--- src/rtl/instr_scheduler.sv ---
// rtl/instr_scheduler.sv - debounced instruction capture, FIFO queue and one-at-a-time issue sequencer
module instr_scheduler #(
    parameter int DEPTH        = 4,
    parameter int DEBOUNCE_CYC = 16
) (
    input  logic                   clk,
    input  logic                   reset,
    input  logic                   send,
    input  logic [17:0]            switches,
    output logic [17:0]            instr,
    output logic                   instr_valid,
    input  logic                   instr_ready,
    input  logic                   core_done,
    input  logic                   lcd_busy,
    output logic [$clog2(DEPTH):0] fifo_count,
    output logic                   full,
    output logic                   overflow,
    output logic [7:0]             issued_count
);
    localparam int AW = $clog2(DEPTH);
    localparam int CW = AW + 1;
    localparam int DW = $clog2(DEBOUNCE_CYC + 1);

    typedef enum logic [1:0] {IDLE, ISSUE, WAIT_DONE} state_t;
    state_t state, state_nxt;

    logic          send_s1, send_s2, send_db, push;
    logic [DW-1:0] db_cnt;
    logic [17:0]   mem [DEPTH];
    logic [AW-1:0] rd_ptr, wr_ptr;
    logic          pop, push_ok, has_room;

    // Level must disagree with the debounced value for DEBOUNCE_CYC+1 straight cycles to flip it
    always_ff @(posedge clk or posedge reset) begin
        if (reset) begin
            send_s1 <= 1'b0;
            send_s2 <= 1'b0;
            send_db <= 1'b0;
            db_cnt  <= '0;
            push    <= 1'b0;
        end else begin
            send_s1 <= send;
            send_s2 <= send_s1;
            push    <= 1'b0;
            if (send_s2 == send_db) begin
                db_cnt <= '0;
            end else if (db_cnt == DW'(DEBOUNCE_CYC)) begin
                db_cnt  <= '0;
                send_db <= send_s2;
                push    <= send_s2;
            end else begin
                db_cnt <= db_cnt + 1'b1;
            end
        end
    end

    assign has_room = (fifo_count < CW'(DEPTH));
    assign pop      = (state == ISSUE) && instr_ready;
    assign push_ok  = push && (has_room || pop);
    assign full     = (fifo_count == CW'(DEPTH));

    always_ff @(posedge clk or posedge reset) begin
        if (reset) begin
            rd_ptr       <= '0;
            wr_ptr       <= '0;
            fifo_count   <= '0;
            overflow     <= 1'b0;
            issued_count <= '0;
        end else begin
            if (push_ok) wr_ptr <= wr_ptr + 1'b1;
            if (pop) begin
                rd_ptr       <= rd_ptr + 1'b1;
                issued_count <= issued_count + 1'b1;
            end
            if (push_ok && !pop)
                fifo_count <= fifo_count + 1'b1;
            else if (pop && !push_ok)
                fifo_count <= fifo_count - 1'b1;
            if (push && !push_ok) overflow <= 1'b1;
        end
    end

    // On a full push+pop the tail slot is the head being popped; the read is taken before the edge
    always_ff @(posedge clk) begin
        if (push_ok) mem[wr_ptr] <= switches;
    end

    always_ff @(posedge clk or posedge reset) begin
        if (reset) state <= IDLE;
        else       state <= state_nxt;
    end

    always_comb begin
        state_nxt   = state;
        instr_valid = 1'b0;
        instr       = '0;
        case (state)
            IDLE: begin
                if (fifo_count != '0 && !lcd_busy) state_nxt = ISSUE;
            end
            ISSUE: begin
                instr_valid = 1'b1;
                instr       = mem[rd_ptr];
                if (instr_ready) state_nxt = WAIT_DONE;
            end
            WAIT_DONE: begin
                if (core_done) state_nxt = IDLE;
            end
            default: state_nxt = IDLE;
        endcase
    end
endmodule

--- config.mk ---
export PLATFORM = ihp-sg13g2
export DESIGN_NAME = instr_scheduler
export DESIGN_NICKNAME = d
export VERILOG_FILES = /design/src/rtl/instr_scheduler.sv
export SDC_FILE = /design/constraint.sdc
export NUM_CORES = 1
export LEC_CHECK = 0
export ABC_CLOCK_PERIOD_IN_PS = 1000
export BUFFER_PORTS_ARGS = -buffer_cell sg13g2_buf_2
export CAP_MARGIN = 15
export CORE_UTILIZATION = 35
export DETAILED_ROUTE_END_ITERATION = 8
export GPL_TIMING_DRIVEN = 0
export PLACE_DENSITY_LB_ADDON = 0.05
export REMOVE_ABC_BUFFERS = 1
export SLEW_MARGIN = 25
export SYNTH_ARGS = -nofsm -noshare
export SYNTH_HDL_FRONTEND = slang
export SYNTH_SLANG_ARGS = --single-unit
export TNS_END_PERCENT = 100
--- constraint.sdc ---
create_clock -name clk -period 1 [get_ports clk]
set_clock_uncertainty 0.05 [all_clocks]
set_input_delay 0.2 -clock clk [delete_from_list [all_inputs] [get_ports clk]]
set_output_delay 0.2 -clock clk [all_outputs]
set_load 0.02 [all_outputs]
### Word-level counts from Yosys, hierarchy flattened

Memories as Yosys holds them, arrays and structs flattened.
Index checks and enable logic that the tools add are counted.

* flip-flop bits (word level): 27
* memory bits (writable): 72
* output and inout port bits: 32
* logic and storage cells: 57
* memories kept: 1

Memories
* mem: depth 4, width 18, read ports 1, clocked after memory_dff 0, write ports 1, RTL line 29 `logic [17:0] mem [DEPTH];`

* $add $sub $neg: 6
* magnitude comparators: 1
* eq/ne operators: 8
* muxes and demuxes: 14
* bitwise logic cells: 1
* reduce and logical (&&, ||, !) cells: 15

Operators by type and width (count)
* 18-bit two-way mux: 1
* 5-bit two-way mux: 2
* 8-bit by 1-bit adder with 8-bit output (second input constant): 1
* 1-bit logical AND: 6
* 2-bit two-way mux: 3
* 3-bit two-way mux: 2
* 2-bit inequality test (second input constant): 3
* 2-bit case mux with 3 select lines: 1
* 5-bit by 1-bit adder with 5-bit output (second input constant): 1
* 5-bit == test (second input constant): 1
* 1-bit two-way mux: 5
* 2-bit by 1-bit adder with 2-bit output (second input constant): 2
* 3-bit by 1-bit adder with 3-bit output (second input constant): 1
* 3-bit == test (second input constant): 1
* 1-bit logical NOT: 3
* 3-bit < comparator (second input constant): 1
* 3-bit AND reduction: 1
* 3-bit nonzero test: 1
* 3-bit by 1-bit subtractor with 3-bit output (second input constant): 1
* 2-bit by 1-bit == test with 1-bit output (second input constant): 1
* 2-bit == test (second input constant): 1
* 2-bit logical NOT: 1
* 2-bit AND reduction: 1
* 2-bit nonzero test: 1
* other kinds (3): 3

### Depth between registers and ports, before layout

Gate-level depths: netlist of run 1.

* word-level depth: 8
* depth in mapped cells: 6
* depth with buffers taken out: 4

### Least setup slack after synthesis of run 1

OpenSTA, ideal clock, no wires.

* path type: register to output
* start point: register state[0]
* end point: output instr[11]
* arrival time: 0.886 ns
* slack: -0.136 ns
* cell stages (with the launch flop): 5
* path buffers: 2
* path through: dfrbpq_1 > nor2b_1 > buf_1 > buf_1 > and2_1

* word-level cells in the longest chain between the ends: 2

RTL lines
* from (decl): RTL line 25 `state_t state, state_nxt;`
* from (signal assigned): RTL line 90 `else state <= state_nxt;`
* 2-bit by 1-bit == test with 1-bit output: RTL line 97 `case (state)`
* 18-bit two-way mux: RTL line 97
* to (decl): RTL line 10 `output logic [17:0] instr,`

No other way between the ends.

### Worst setup path after layout of run 1

* start point: register state[1]
* end point: memory mem[1][14]

* word-level cells in the longest chain between the ends: 6

RTL lines
* 2-bit by 1-bit == test with 1-bit output: RTL line 58 `assign pop = (state == ISSUE) && instr_ready;`
* 1-bit logical AND: RTL line 58
* 1-bit logical OR: RTL line 59 `assign push_ok = push && (has_room || pop);`
* 1-bit logical AND: RTL line 59
* 1-bit two-way mux: RTL line 85 `if (push_ok) mem[wr_ptr] <= switches;`
* 1-bit two-way mux (implied by the code): RTL line 85
* to (decl): RTL line 29

No other way between the ends.

==> results.sh, run 1 <==
export IMPL_multi_input_area_mm2=0.002970
export IMPL_synth_cell_types=28
export IMPL_cts_root_buf="buf_8"
export IMPL_antenna_found_initial=0
export IMPL_clock_latency_ns=0.30
export IMPL_worst_slew_pin_slew_ns=0.2454
export IMPL_max_freq_mhz=744.1
export IMPL_tritoncts="done"
export IMPL_timing_rr_start="state[1]$_DFFE_PP0P_"
export IMPL_grt_max_degree=17
export IMPL_drv_fanout=1
export IMPL_maxCapViolations=0
export IMPL_design_core_area_mm2=0.02308
export IMPL_fin_nets=511
export IMPL_hold_depth=2
export IMPL_ys_seq_area_share_pct=59.23
export IMPL_power_total_mw=12.61
export IMPL_setup_slack_ns=-0.3440
export IMPL_r2r_end="mem[1][14]$_DFFE_PP_"
export IMPL_grt_pass1_wl_um=21470
export IMPL_fin_crit_ns=1.344
export IMPL_synth_area_top_cells="dfrbpq_1 (59%), mux2_1 (16%), mux4_1 (8.4%)"
export IMPL_gr_usage_all_layers_pct=5.572
export IMPL_hold_class="primary input to flop"
export IMPL_syn_area_per_cell_um2=26.94
export IMPL_dp_cells=441
export IMPL_cp_arrival_ns=1.47
export IMPL_required_ns=1.13
export IMPL_cts_buffer_depth=2
export IMPL_final_max_slew_viol_count=0
export IMPL_ant_nets=0
export IMPL_power_density_mw_per_mm2=1171
export IMPL_drt_wirelength_per_cell_um=28.07
export IMPL_initial_core_util_pct=35.48
export IMPL_p_leak_nw=854.8
export IMPL_gp_congestion=0.4776
export IMPL_drive_above_1_share_pct=25.30
export IMPL_clk_pin_slew_ns=0.03
export IMPL_synth_most_common_cell="dfrbpq_1"
export IMPL_num_rows=40
export IMPL_outcome="finished with violations"
export IMPL_ys_seq_elements=99
export IMPL_drt_iter0_drc=78
export IMPL_utilization_pct=46.66
export IMPL_yosys_area_top_type="dfrbpq_1"
export IMPL_drc_errors=0
export IMPL_io_pin_count=56
export IMPL_critPathMaxFanout=8
export IMPL_first_pass_iters=2
export IMPL_worstHoldEndpoint="mem[2][6]$_DFFE_PP_"
export IMPL_n_antenna_cell=0
export IMPL_yosysWarnings=1
export IMPL_reg2reg_depth=8
export IMPL_fin_cells=498
export IMPL_htreeDepth=4
export IMPL_synth_area_mm2=0.008188
export IMPL_netlist_area_leader_share_pct=59.23
export IMPL_die_area_mm2=0.03533
export IMPL_hold_start="switches[6]"
export IMPL_setup_viol=94
export IMPL_wirelength_um=13980
export IMPL_via_per_inst=5.369
export IMPL_finalHoldViolations=0
export IMPL_ys_top_cells_by_count="dfrbpq_1 (99), mux2_1 (73), and2_1 (18), mux4_1 (18), xnor2_1 (12)"
export IMPL_post_route_period_util_pct=134.4
export IMPL_start_kind="flop"
export IMPL_peakVddDrop_mv=8.865
export IMPL_holdWs_ns=0.06525
export IMPL_clock_sinks=99
export IMPL_slew_limit_headroom_pct=90.21
export IMPL_ff2ff_setup_slack_ns=-0.34
export IMPL_die_h_um=188.0
export IMPL_io_buffers=55
export IMPL_ff_latch_area_mm2=0.004861
export IMPL_syn2layout_area_growth_pct=31.51
export IMPL_fin_setup_tns_ns=-26.98
export IMPL_grt_ovfl_total=0
export IMPL_hpwl_um=9993
export IMPL_synth_cells=304
export IMPL_rsz0062_at_grt="true"
export IMPL_violations="fanout limit, setup timing"
export IMPL_endpoint_kind="flop"
export IMPL_grt_pass1_vias=3005
export IMPL_nFillCells=1317
export IMPL_die_w_um=188.0
export IMPL_numCtsBuffers=17
export IMPL_yosys_most_used_dff="dfrbpq_1"
export IMPL_crit_type="flop to flop"
export IMPL_taps=0
export IMPL_startpoint="state[1]$_DFFE_PP0P_"
export IMPL_vias=2674
## placed cells by master, fill, tap and decap left out, drive strengths merged
master and instances:
nand3 9, nor4 1, xor2 5, xnor2 12, dfrbpq 99, nand2b 4
nor2b 3, nand2 7, o21ai 3, a21oi 3, tiehi 72, nand4 2
and2 18, nor2 7, inv 20, buf 124, dlygate4sd3 2, or2 1
or3 1, nand3b 2, nor3 10, a21o 1, a22oi 1, mux4 18
mux2 73
## worst max-delay path by stage
stage / endpoint / cells past startpoint
after floorplan: mem[1][0]$_DFFE_PP_ / 4
after global placement: mem[0][1]$_DFFE_PP_ / 5
after detailed placement: mem[2][15]$_DFFE_PP_ / 8
after CTS: instr[3] / 4
after global routing: instr[17] / 4
final: mem[1][14]$_DFFE_PP_ / 8
## flip-flops by register name, summed over array words and instances (netlist names), 2 cells and up
signal	count
wr_ptr	2
issued_count	8
db_cnt	5
fifo_count	3
rd_ptr	2
state	2
mem	72
## critical path: stages, from the launching register on
cell	delay [ns]
dfrbpq_2	0.19
nand3b_1	0.13
buf_2	0.12
a21o_2	0.15
buf_2	0.09
nor3_2	0.12
buf_8	0.13
buf_16	0.08
mux2_1	0.16
## per-stage QoR
step	setup WS (ns)	instance area, um^2
2_1_floorplan	-0.6864	8364
3_3_place_gp	-1.419	8863
3_5_place_dp	-1.148	9059
4_1_cts	-0.3691	10450
5_1_grt	-0.4094	10770
6_report	-0.3440	10770
## routing by layer
layer / routed length, um / global-route usage, %
Metal2: 7575 / 13.65
Metal3: 6349 / 9.125
Metal4: 55 / 0
Metal5: 0 / 0
## power by group
part           switching [mW]  internal (mW)
Clock                    1.21           2.43
Sequential              0.261           5.76
Combinational            1.21           1.73
Total                    2.69           9.92
## cells by family after synthesis
| group | Yosys count | share of synthesized area (%) |
|---|---|---|
| XOR/XNOR | 17 | 3.014 |
| AND/OR/NAND/NOR | 65 | 7.534 |
| multiplexers | 91 | 24.55 |
| buffers and inverters | 23 | 4.609 |
| AO/OA/AOI/OAI | 8 | 0.9745 |
| other | 1 | 0.08863 |
| flip-flops | 99 | 59.23 |
## cell type report
cell class | instances | area share, %
clock buffers | 17 | 6.959
clock inverters | 13 | 0.6571
inverters | 7 | 0.4044
multi-input cells | 181 | 27.58
flip-flops and latches | 99 | 45.14
tie cells | 72 | 4.853
repair buffers | 109 | 14.41
## timing repair
item / 4_1_cts / 5_1_grt
setup buffers: 19 / 10
hold buffers: 2 / 0
endpoints found under the setup margin: 101 / 100
cloned: 0 / 0
pin swaps: 7 / 10
hold endpoints to repair: 2 / 0
resized for setup: 70 / 30
Power figures use the tool's default switching activity.
==> run 2, diff against run 1 <==
--- a/config.mk
+++ b/config.mk
@@ -8,6 +8,7 @@
 export ABC_CLOCK_PERIOD_IN_PS = 1000
 export BUFFER_PORTS_ARGS = -buffer_cell sg13g2_buf_2
 export CAP_MARGIN = 15
+export CORE_MARGIN = 24
 export CORE_UTILIZATION = 35
 export DETAILED_ROUTE_END_ITERATION = 8
 export GPL_TIMING_DRIVEN = 0
==> run 2 against run 1 <==
  * The run still ends with fanout limit, setup timing unresolved
  * Register-to-register slack hardly changed
  * Core utilization is 2.8 points higher
  * Power is 5.1% higher
==> results.sh, run 2 (same netlist as run 1, synthesis figures left out) <==
export IMPL_io_buffers=55
export IMPL_io_pin_count=56
export IMPL_cts_buffer_depth=2
export IMPL_fin_crit_ns=1.334
export IMPL_utilization_pct=49.50
export IMPL_drv_fanout=1
export IMPL_drive_above_1_share_pct=27.18
export IMPL_max_freq_mhz=749.7
export IMPL_clock_latency_ns=0.30
export IMPL_largest_reg_flops=72
export IMPL_timing_rr_start="state[1]$_DFFE_PP0P_"
export IMPL_die_w_um=201.0
export IMPL_worst_slew_pin_slew_ns=0.2273
export IMPL_mostFrequentLayoutCells="dfrbpq_1 (93), mux2_1 (73), tiehi (72), buf_2 (41), buf_8 (37)"
export IMPL_num_rows=39
export IMPL_taps=0
export IMPL_wirelength_um=14770
export IMPL_regMostFlops="mem"
export IMPL_syn2layout_area_growth_pct=36.03
export IMPL_drt_iter0_drc=121
export IMPL_reg_top3="mem (72), issued_count (8), db_cnt (5)"
export IMPL_initial_core_util_pct=36.39
export IMPL_fin_setup_tns_ns=-24.82
export IMPL_grt_pass1_wl_um=22540
export IMPL_wl_metal4_um=38
export IMPL_power_total_mw=13.26
export IMPL_design_core_area_mm2=0.02250
export IMPL_swShare_pct=21.22
export IMPL_peakVddDrop_mv=12.89
export IMPL_cp_arrival_ns=1.46
export IMPL_vias=2688
export IMPL_slew_limit_headroom_pct=90.93
export IMPL_required_ns=1.13
export IMPL_clk_pin_slew_ns=0.03
export IMPL_die_area_mm2=0.04038
export IMPL_crit_type="flop to flop"
export IMPL_reg2reg_depth=8
export IMPL_endpoint_kind="flop"
export IMPL_finalHoldViolations=0
export IMPL_grt_ovfl_total=0
export IMPL_p_sw_mw=2.813
export IMPL_cts_root_buf="buf_8"
export IMPL_hpwl_um=10560
export IMPL_setup_viol=96
export IMPL_gr_usage_all_layers_pct=5.223
export IMPL_via_per_inst=5.452
export IMPL_n_antenna_cell=0
export IMPL_drc_errors=0
export IMPL_violations="fanout limit, setup timing"
export IMPL_post_route_period_util_pct=133.4
export IMPL_wl_metal3_um=6625
export IMPL_p_int_mw=10.44
export IMPL_setup_slack_ns=-0.3339
export IMPL_hold_start="lcd_busy"
export IMPL_critPathMaxFanout=8
export IMPL_grt_pass1_vias=3039
export IMPL_first_pass_iters=4
export IMPL_ff2ff_setup_slack_ns=-0.33
export IMPL_numCtsBuffers=17
export IMPL_rsz0062_at_grt="true"
export IMPL_gp_congestion=0.4740
export IMPL_clockPowerShare_pct=27.6
export IMPL_power_density_mw_per_mm2=1190
export IMPL_final_max_slew_viol_count=0
export IMPL_die_h_um=201.0
export IMPL_drt_wirelength_per_cell_um=29.96
export IMPL_r2r_end="mem[3][11]$_DFFE_PP_"
export IMPL_outcome="finished with violations"
export IMPL_maxCapViolations=0
export IMPL_htreeDepth=4
export IMPL_antenna_found_initial=0
export IMPL_combPwrFrac_pct=26.7
export IMPL_p_seq_share_pct=45.6
export IMPL_hold_depth=3
export IMPL_worstHoldEndpoint="state[0]$_DFFE_PP0P_"
export IMPL_start_kind="flop"
export IMPL_p_leak_nw=816.0
export IMPL_tritoncts="done"
export IMPL_pre_cts_ws_ns=-1.243
export IMPL_clock_sinks=99
export IMPL_fin_nets=506
export IMPL_hold_class="primary input to flop"
export IMPL_grt_max_degree=17
export IMPL_ant_nets=0
export IMPL_final_common_cell="dfrbpq_1"
export IMPL_wl_metal2_um=8104
export IMPL_holdWs_ns=0.05892
-- run 2: cell count changes in the layout (fill, tap and decap cells not counted) --
cell / delta
buf_4: -3
nor2_2: +1
buf_1: -2
buf_16: +4
nand2_1: -2
nor2_1: -1
inv_2: +1
inv_4: -1
and2_2: +8
buf_2: -22
nand2_2: +2
and2_1: -8
buf_8: +18
-- run 2: metal layers --
| layer | GRT usage, % | part of all wire (%) | vias to the layer above |
|---|---|---|---|
| Metal5 | 0 | 0 | - |
| Metal4 | 0 | 0.26 | 0 |
| Metal3 | 8.333 | 45 | 8 |
| Metal2 | 13.07 | 55 | 1199 |
| Metal1 | - | - | 1481 |
-- run 2: how the worst max path moves through the flow --
stage	from	to	slack, ns	depth (start not counted)
floorplan	state[0]$_DFFE_PP0P_	mem[1][0]$_DFFE_PP_	-0.69	4
global placement	instr_ready	mem[1][7]$_DFFE_PP_	-1.47	5
detailed placement	instr_ready	mem[3][17]$_DFFE_PP_	-1.24	9
CTS	rd_ptr[0]$_DFFE_PP0P_	instr[16]	-0.38	4
global route	rd_ptr[0]$_DFFE_PP0P_	instr[1]	-0.41	4
finish	state[1]$_DFFE_PP0P_	mem[3][11]$_DFFE_PP_	-0.33	8
-- run 2: worst max-delay path, stage by stage (launching register included) --
cell and delay [ns]:
dfrbpq_2 0.18, nand3b_1 0.09, buf_2 0.10, buf_8 0.08, a21o_2 0.16, nor3_2 0.17, buf_8 0.14, buf_16 0.08
mux2_1 0.15
-- run 2: final cells by class --
class | instances | area [um^2]
repair buffers | 104 | 1900
tie cells | 72 | 522.5
clock inverters | 13 | 70.76
inverters | 7 | 39.92
multi-input cells | 181 | 2996
fillers | 1219 | 11360
clock buffers | 17 | 749.3
flip-flops and latches | 99 | 4861
-- run 2: power groups by stage --
stage          Sequential (mW)  Combinational [mW]  Clock, mW
2_1_floorplan             6.22                1.47          0
3_3_place_gp              6.32                2.24          0
3_5_place_dp              6.00                2.60          0
4_1_cts                   6.05                3.37       3.74
5_1_grt                   6.10                3.80       3.90
6_report                  6.05                3.54       3.67
-- run 2: stage by stage --
stage	cells	area [um^2]
final	493	11140
after global routing	493	11140
after CTS	485	10890
after detailed placement	441	9059
after global placement	414	8863
after floorplan	359	8364
-- run 2: what timing repair did --
item                                   4_1_cts  5_1_grt
endpoints found under the hold margin        2        0
hold buffers                                 2        0
setup buffers                               15       10
resized for setup                           98       34
pin swaps                                   16        8
setup endpoints to repair                  101      101
==> run 3, diff against run 2 <==
==> constraint.sdc (replaced) <==
create_clock -name clk -period 1 [get_ports clk]
set_clock_uncertainty 0.05 [all_clocks]
set_input_delay 0.3 -clock clk [delete_from_list [all_inputs] [get_ports clk]]
set_output_delay 0.3 -clock clk [all_outputs]
set_load 0.02 [all_outputs]
==> run 3 against run 2 <==
  * The run still ends with fanout limit, setup timing unresolved
  * Final cell count is 1.2% lower
  * Design area is 2.4% lower
  * Sequential share of layout area is 1.2 points higher
  * Combinational power hardly changed
  * Count of clock-buffer cells in the layout stayed put
  * Register-to-register slack worse by 0.06 ns
  * Global-route usage hardly changed
  * Critical endpoint is now instr[16]
  * Largest power group unchanged
  * Highest routed layer unchanged
==> results.sh, run 3 (same netlist as run 1, synthesis figures left out) <==
export IMPL_setup_viol=98
export IMPL_via_per_inst=5.501
export IMPL_htreeDepth=4
export IMPL_grt_pass1_wl_um=22430
export IMPL_critPathSlowestCell="dfrbpq_2"
export IMPL_crit_top_cell="buf_8"
export IMPL_num_rows=39
export IMPL_taps=0
export IMPL_setup_slack_ns=-0.4295
export IMPL_drc_errors=0
export IMPL_drive_above_1_share_pct=27.31
export IMPL_worst_slew_pin_slew_ns=0.2289
export IMPL_post_route_period_util_pct=142.9
export IMPL_initial_core_util_pct=36.39
export IMPL_hpwl_um=10560
export IMPL_required_ns=0.65
export IMPL_swShare_pct=21.12
export IMPL_rsz0062_at_grt="true"
export IMPL_finalHoldViolations=0
export IMPL_critPathBufInv=2
export IMPL_violations="fanout limit, setup timing"
export IMPL_endpoint_kind="output pin"
export IMPL_die_h_um=201.0
export IMPL_clock_latency_ns=0.30
export IMPL_crit_type="flop to output pin"
export IMPL_critPathMaxFanout=4
export IMPL_ant_nets=0
export IMPL_cts_hold_buf=0
export IMPL_io_pin_count=56
export IMPL_p_int_mw=10.46
export IMPL_cp_arrival_ns=1.08
export IMPL_power_total_mw=13.27
export IMPL_worstPathCellList="buf_8, mux4_1, and2_2, buf_8"
export IMPL_combPwrFrac_pct=26.5
export IMPL_wirelength_um=14680
export IMPL_clock_sinks=99
export IMPL_cts_root_buf="buf_8"
export IMPL_drv_fanout=1
export IMPL_clockPowerShare_pct=27.6
export IMPL_die_area_mm2=0.04038
export IMPL_antenna_found_initial=0
export IMPL_max_freq_mhz=699.6
export IMPL_p_sw_mw=2.802
export IMPL_largest_reg_flops=72
export IMPL_syn2layout_area_growth_pct=32.75
export IMPL_utilization_pct=48.31
export IMPL_first_pass_iters=4
export IMPL_slew_limit_headroom_pct=90.87
export IMPL_hold_class="primary input to flop"
export IMPL_final_max_slew_viol_count=0
export IMPL_vias=2679
export IMPL_tritoncts="done"
export IMPL_multi_input_area_mm2=0.002983
export IMPL_p_leak_nw=825.0
export IMPL_power_density_mw_per_mm2=1220
export IMPL_drt_iter0_drc=116
export IMPL_die_w_um=201.0
export IMPL_io_buffers=55
export IMPL_start_kind="flop"
export IMPL_reg_top3="mem (72), issued_count (8), db_cnt (5)"
export IMPL_pre_cts_ws_ns=-1.343
export IMPL_regMostFlops="mem"
export IMPL_outcome="finished with violations"
export IMPL_ff_latch_area_mm2=0.004870
export IMPL_mostFrequentLayoutCells="dfrbpq_1 (88), mux2_1 (73), tiehi (72), buf_8 (48), buf_2 (36)"
export IMPL_peakVddDrop_mv=8.403
export IMPL_max_stage_delay_ns=0.26
export IMPL_n_antenna_cell=0
export IMPL_final_common_cell="dfrbpq_1"
export IMPL_p_seq_share_pct=45.9
export IMPL_drt_wirelength_per_cell_um=30.15
export IMPL_grt_ovfl_total=0
export IMPL_fin_crit_ns=1.429
export IMPL_nFillCells=1237
export IMPL_maxCapViolations=0
export IMPL_grt_max_degree=17
export IMPL_gp_congestion=0.4740
export IMPL_numCtsBuffers=17
export IMPL_clk_pin_slew_ns=0.03
export IMPL_crit_family="flip-flops"
export IMPL_cts_buffer_depth=2
export IMPL_fin_nets=500
export IMPL_design_core_area_mm2=0.02250
export IMPL_gr_usage_all_layers_pct=5.211
export IMPL_grt_pass1_vias=3023
-- run 3: changes by cell type in the layout (fill, tap and decap cells not counted), moves of 5 or more --
cell	change
buf_16	-10
buf_2	-5
dfrbpq_1	-5
buf_8	+11
dfrbpq_2	+5
-- run 3: worst reg2reg max path, stage delays in order, from the launching register on --
cell      delay [ns]
dfrbpq_1        0.22
nand3b_1        0.09
buf_2           0.09
buf_4           0.09
a21o_2          0.17
buf_1           0.09
nor3_2          0.09
buf_8           0.11
buf_8           0.09
mux2_1          0.17
-- run 3: power groups by stage --
stage / registers [mW] / logic [mW] / clock network [mW]
after global routing: 6.14 / 3.77 / 3.89
after global placement: 6.32 / 2.24 / 0
after CTS: 6.09 / 3.36 / 3.74
after detailed placement: 6.00 / 2.60 / 0
final: 6.09 / 3.52 / 3.66
after floorplan: 6.22 / 1.47 / 0
-- run 3: routing by layer --
layer   GRT usage (%)  part of all wire (%)  wire [um]
Metal5              0                     0          0
Metal4              0                  0.20         30
Metal3          8.298                    45       6581
Metal2          13.06                    55       8070
-- run 3: worst paths after layout --
path                                  startpoint                         to  slack [ns]  cells past startpoint
setup / recovery           rd_ptr[0]$_DFFE_PP0P_                  instr[16]       -0.43                      4
hold / removal                              send          send_s1$_DFF_PP0_        0.04                      1
setup reg to reg            state[0]$_DFFE_PP0P_       mem[2][15]$_DFFE_PP_       -0.39                      9
hold reg to reg                send_s1$_DFF_PP0_          send_s2$_DFF_PP0_        0.14                      0
max in group asynchronous                  reset      wr_ptr[0]$_DFFE_PP0P_        0.32                      4
min in group asynchronous                  reset  fifo_count[0]$_DFFE_PP0P_        0.44                      4
-- run 3: repair_timing --
action / in CTS / in global routing
endpoints found under the setup margin: 110 / 109
gates resized for setup: 92 / 22
setup buffers: 14 / 6
pin swaps: 15 / 4
-- run 3: stage by stage --
step	area (um^2)	instances	hold slack (ns)	setup TNS, ns
floorplan	8364	359	0.1336	-67.67
global placement	8863	414	0.1356	-142.33
detailed placement	9059	441	0.1362	-85.52
CTS	10690	481	0.02018	-34.37
global route	10870	487	0.007738	-40.39
finish	10870	487	0.03830	-32.48
-- run 3: area by class of cell --
cell class	instances	area share, %
timing repair buffer	98	15.04
tie	72	4.807
inverter	7	0.3672
sequential	99	44.80
clock inverter	13	0.6510
multi-input combinational	181	27.44
clock buffer	17	6.894
